**src/rtl/mips_register_file_pkg.sv**
```systemverilog
// Shared CPU datapath types: word and register-select widths used by the register file.
package cpu_types_pkg;
  localparam int WORD_W = 32;
  localparam int REG_W  = 5;
  localparam int NREGS  = 1 << REG_W;

  typedef logic [WORD_W-1:0] word_t;
  typedef logic [REG_W-1:0]  regbits_t;
endpackage

```
**src/rtl/register_file_if.sv**
```systemverilog
// Register file interface: one write port and two combinational read ports.
interface register_file_if;
  import cpu_types_pkg::*;

  logic     WEN;
  regbits_t wsel;
  word_t    wdat;
  regbits_t rsel1;
  regbits_t rsel2;
  word_t    rdat1;
  word_t    rdat2;

  modport rf (
    input  WEN, wsel, wdat, rsel1, rsel2,
    output rdat1, rdat2
  );

  modport tb (
    output WEN, wsel, wdat, rsel1, rsel2,
    input  rdat1, rdat2
  );
endinterface

```
**src/rtl/mips_register_file_rf.sv**
```systemverilog
// 32 x 32 register array with async active-low clear; register 0 is never written.
module register_file
  import cpu_types_pkg::*;
(
  input  logic        CLK,
  input  logic        nRST,
  register_file_if.rf rfif
);

  word_t regs_q [NREGS];
  word_t regs_d [NREGS];

  // Writes to register 0 are dropped so it keeps its reset value of zero.
  always_comb begin
    regs_d = regs_q;
    if (rfif.WEN && (rfif.wsel != '0)) begin
      regs_d[rfif.wsel] = rfif.wdat;
    end
  end

  always_ff @(posedge CLK or negedge nRST) begin
    if (!nRST) begin
      regs_q <= '{default: '0};
    end else begin
      regs_q <= regs_d;
    end
  end

  assign rfif.rdat1 = regs_q[rfif.rsel1];
  assign rfif.rdat2 = regs_q[rfif.rsel2];

endmodule

```
**src/rtl/mips_register_file.sv**
```systemverilog
// MIPS register file top: flat ports bridged onto register_file_if for the core array.
module mips_register_file
  import cpu_types_pkg::*;
(
  input  logic     CLK,
  input  logic     nRST,
  input  logic     WEN,
  input  regbits_t wsel,
  input  word_t    wdat,
  input  regbits_t rsel1,
  input  regbits_t rsel2,
  output word_t    rdat1,
  output word_t    rdat2
);

  register_file_if rfif ();

  assign rfif.WEN   = WEN;
  assign rfif.wsel  = wsel;
  assign rfif.wdat  = wdat;
  assign rfif.rsel1 = rsel1;
  assign rfif.rsel2 = rsel2;
  assign rdat1      = rfif.rdat1;
  assign rdat2      = rfif.rdat2;

  register_file u_rf (
    .CLK  (CLK),
    .nRST (nRST),
    .rfif (rfif)
  );

endmodule

```
**config.mk**
```make
export PLATFORM = asap7
export DESIGN_NAME = mips_register_file
export DESIGN_NICKNAME = d
export VERILOG_FILES = /design/src/rtl/mips_register_file_pkg.sv /design/src/rtl/register_file_if.sv /design/src/rtl/mips_register_file_rf.sv /design/src/rtl/mips_register_file.sv
export SDC_FILE = /design/constraint.sdc
export NUM_CORES = 2
export LEC_CHECK = 0
export ABC_CLOCK_PERIOD_IN_PS = 359
export BUFFER_PORTS_ARGS = -buffer_cell BUFx2_ASAP7_75t_R
export CAP_MARGIN = 5
export CELL_PAD_IN_SITES_DETAIL_PLACEMENT = 1
export CELL_PAD_IN_SITES_GLOBAL_PLACEMENT = 2
export CORE_UTILIZATION = 39
export CORNER = TC
export DETAILED_ROUTE_END_ITERATION = 10
export HOLD_SLACK_MARGIN = 12.0
export PLACE_DENSITY = 0.86
export SLEW_MARGIN = 25
export SYNTH_ARGS = -nofsm -noshare
export SYNTH_HDL_FRONTEND = slang
export SYNTH_SLANG_ARGS = --single-unit
```
**constraint.sdc**
```tcl
# times in ps, capacitances in fF
create_clock -name CLK -period 359 [get_ports CLK]
set_clock_uncertainty 20 [all_clocks]
set_input_delay 89.75 -clock CLK [delete_from_list [all_inputs] [get_ports CLK]]
set_output_delay 89.75 -clock CLK [all_outputs]
set_load 5 [all_outputs]
```
== After elaboration in Yosys (flattened, before gate mapping) ==
Cells that the tools add are included.

* Add/subtract/negate cells: 0
* Multiply operators: 0
* Div/mod/pow operators: 0
* Order comparisons: 4
* Equality and inequality tests: 0
* Shifts and indexed selects: 0
* Multiplexer cells: 9
* Bitwise gates (word level): 3
* Reduce and logical (&&, ||, !) cells: 3

{| class="wikitable"
|+ Operators with widths
! kind !! count
|-
| $bwmux W1024 || 1
|-
| $bmux W32 S5 || 2
|-
| $demux W32 S5 || 1
|-
| $mux W32 || 5
|-
| $ge A6 B6 Y1 const B || 3
|-
| $not A5 Y6 || 3
|-
| $lt A6 B1 Y1 const B || 1
|-
| $reduce_bool A5 Y1 || 1
|-
| $logic_and A1 B1 Y1 || 2
|}

* Register bits: 1024
* Latch bits: 0
* Memory bits (writable): 0
* ROM bits: 0
* Input bits: 50
* Output and inout bits: 64
* Logic and storage cells: 51
* Memories kept: 0

== Depth between registers and ports, before layout ==
* Depth in word-level cells: 6
* Depth in mapped cells: 9
* Gate-level depth less buffers: 5

== Worst setup path after synthesis ==
OpenSTA, ideal clock, no wires.

* Path type: input -> output
* From: input rsel1[0]
* To: output rdat1[10]
* Arrival time: 293.8 ps
* Data required time: 249.2 ps
* Setup slack: -44.5 ps
* Stages on the path: 7
* Buffers on the path: 4
* Path through: BUFx6f -> BUFx6f -> BUFx2 -> BUFx2 -> OA211x2 -> OR4x1 -> AO31x2

* Word-level cells in the longest chain between the ends: 4

{| class="wikitable"
|+ RTL lines
! what !! RTL line !! RTL
|-
| start: declaration || mips_register_file.sv:10 || <nowiki>input regbits_t rsel1,</nowiki>
|-
| $not A5 Y6 (implied by the code) || mips_register_file_rf.sv:29 || <nowiki>assign rfif.rdat1 = regs_q[rfif.rsel1];</nowiki>
|-
| $bmux W32 S5 || mips_register_file_rf.sv:29 ||
|-
| $mux W32 (implied by the code) (2 in a row) || mips_register_file_rf.sv:29 ||
|-
| end: declaration || mips_register_file.sv:12 || <nowiki>output word_t rdat1,</nowiki>
|}

Every way passes these cells. The select of a mux whose other input is x is not followed.

== Worst setup path after layout ==
* From: input rsel1[0]
* To: output rdat1[9]

Same word-level chain as after synthesis.

==> results.yml <==
timing:
  setup_viol: 64
  finalCriticalPeriod_ps: 486.3
  max_freq_ghz: 2.056
  rsz0062_at_grt: "yes"
  finalCritPeriodShare: 1.355
  max_slew_margin: 0.2351
  slew_violations: 0
  final-hold-violation-count: 0
  finalWorstSetupSlack_ps: -127.3
  worstMarginPinSlew_ps: 244.8
worst_setup_path:
  required_ps: 249
  r2r-end: "u_rf.regs_q[513]"
  startpoint_type: "primary input"
  cp.arrival_ps: 377
  critPathKind: "in -> out"
  crit_path_end_kind: "output port"
  reg2reg_depth: 4
  reg2reg_from: "u_rf.regs_q[513]"
  rrSetupSlack_ps: 167
  worst-path-max-fanout: 7
power:
  ir_drop_mv: 8.818
  p_total_mw: 11.79
  p_leak_nw: 797.6
  powerDensity_nw_per_um2: 10800
place:
  numPortBuffers: 113
  place_congestion: 0.6008
  placed_cells: 8346
  hpwl_um: 20820
global_route:
  grtUsageTotal: 0.1377
  grt_pass1_wl_um: 42930
  grt_max_degree: 79
  grt_pass1_vias: 65040
  grt.overflow.total: 0
detailed_routing:
  wl_um: 31300
  detail_route.first_pass.iterations: 5
  drc: 0
  vias: 75550
  wl_per_cell_um: 3.598
  vias_per_cell: 8.687
  postRouteAntennaNets: 0
  drtIter0Drc: 2111
hold_path:
  hp-class: "in -> reg"
  hold_depth: 2
  min_from: "wdat[21]"
  min_to: "u_rf.regs_q[277]"
die:
  die_w_um: 50.71
  num_rows: 180
  start_util: 0.3913
  io_pins: 114
  core_um2: 2365
  die_h_um: 50.71
  design.die.area_um2: 2571
layout:
  fillers: 14590
  top_regs: "u_rf.regs_q (992)"
  final_layout_size_suffix_gt1_frac: 0.2860
  fin_nets: 8251
  final-seq-area_um2: 376.0
  antenna_cells: 0
  multi_input_area_um2: 470.8
  finalNonFillerCells: 8697
  largest_reg_flops: 992
  syn2layout_area_growth_pct: 18.08
  largest_register: "u_rf.regs_q"
synthesis:
  netlist_area_um2: 925.2
  async_flop_share: 1.000
  syn_inst: 6846
  yosysWarnings: 1
  ys_seq_area_frac: 0.4064
  synth_top_flop_cell: "DFFASRHQNx1"
  avgSynthCellArea_um2: 0.1351
  synth-seq-cells: 992
  yosys.cell_types.count: 26
clock_network:
  cts_max_level: 2
  clock-sinks: 992
  clkSlewWorstSetupHoldPaths_ps: 15
  numCtsBuffers: 57
  clk_path_buf_depth: 3
  clk_latency_ps: 101
  cts_root_buffer: "BUFx16f"
  cts_tree: "built"
status:
  violations: "setup timing"
  status: "complete, but fails checks"
run:
  maxCapViolations: 0
## cell usage in the layout, fill, tap and decap left out, drive strengths merged, types with 64 or more instances in the layout
cell type	instances
OA221	64
BUF	1096
AND3	107
OA211	752
INV	501
OR4	128
AO21	1168
OA21	192
AO31	64
DFFASRHQN	992
TIEHI	992
OAI21	96
AND2	130
NOR2	1042
NAND2	788
## cells in the mapped netlist, types with 4 or more instances
cell type / count / area [um^2]
BUFx6f: 28 / 4.082
OA221x2: 64 / 14.93
BUFx2: 511 / 37.25
AO221x1: 32 / 4.666
AOI221x1: 48 / 9.798
OR4x1: 128 / 13.06
OA211x2: 752 / 87.71
DFFASRHQNx1: 992 / 376.0
BUFx4f: 13 / 1.516
BUFx12f: 20 / 5.249
AO21x1: 1168 / 102.2
AOI211x1: 48 / 8.398
AO31x2: 64 / 14.93
AND3x1: 107 / 9.360
AND4x1: 4 / 0.4082
AND2x2: 125 / 10.94
OAI21x1: 96 / 11.20
NOR2x1: 1042 / 91.15
BUFx3: 140 / 12.25
INVx1: 477 / 20.86
OA21x2: 192 / 19.60
NAND2x1: 788 / 68.93
## power breakdown
group	internal, mW	switching (mW)	total (mW)	leakage [nW]
registers	4.04	0.825	4.86	183
clock network	1.84	1.25	3.10	49.1
logic	2.08	1.75	3.84	566
## layer usage
layer	GRT usage	vias to the layer above	wire, um
M7	0	-	0
M3	0.2955	5861	15900
M4	0.02888	449	4126
M2	0.3236	44140	10430
M6	0	0	6
M1	-	25100	-
M5	0.02188	6	831
## kinds of logic (layout without fill, tap and decap cells)
family / Yosys count / count (layout) / synth area share
AO/OA/AOI/OAI: 2464 / 2464 / 0.2955
AND/OR/NAND/NOR: 2198 / 2201 / 0.2100
buffers and inverters: 1191 / 1597 / 0.08797
flip-flops: 992 / 992 / 0.4064
other: 1 / 992 / 0.00004728
## final cells by class
cell class / count / area share
clock buffers: 82 / 0.02677
clock inverters: 22 / 0.001695
inverters: 479 / 0.01947
multi-input cells: 4665 / 0.4310
flip-flops and latches: 992 / 0.3442
well taps: 451 / 0.01204
tie cells: 992 / 0.03972
repair buffers: 1014 / 0.1251
## worst max-delay path: stages
cell and delay (ps):
BUFx16f 17, BUFx12f 30, BUFx12f 27, BUFx12f 21, AND2x4 19, AO21x1 22, OA221x2 39, AOI221x1 23
AO31x2 39, BUFx6f 22
## worst max path at each step
stage                     slack [ps]   endpoint  cells after the start             start
after detailed placement        -142  rdat2[21]                      9          rsel2[0]
after floorplan                  -39  rdat1[28]                      8          rsel1[0]
after CTS                       -118   rdat1[0]                      6  u_rf.regs_q[320]
final                           -127   rdat1[9]                     10          rsel1[0]
after global routing            -128   rdat1[9]                     10          rsel1[0]
after global placement          -142  rdat2[22]                      9          rsel2[0]
## repair_timing
item	CTS	global route
pin swaps	187	128
cloned	19	55
hold endpoints to repair	475	0
setup buffers	90	58
setup endpoints to repair	64	64
resized for setup	330	227
hold buffers	27	0
## stage by stage
step / worst slack (ps) / TNS [ps] / hold slack, ps / util / cell area [um^2]
after floorplan: -38.58 / -2454 / 48.59 / - / 970.8
after global placement: -142.3 / -8183 / 50.25 / 0.4277 / 1011
after detailed placement: -141.7 / -8248 / 50.65 / 0.4277 / 1011
after CTS: -118.2 / -7001 / 12.08 / 0.4521 / 1069
after global routing: -127.9 / -7465 / 23.36 / 0.4620 / 1092
final: -127.3 / -7493 / 32.58 / 0.4620 / 1092
Power figures use the tool's default switching activity.
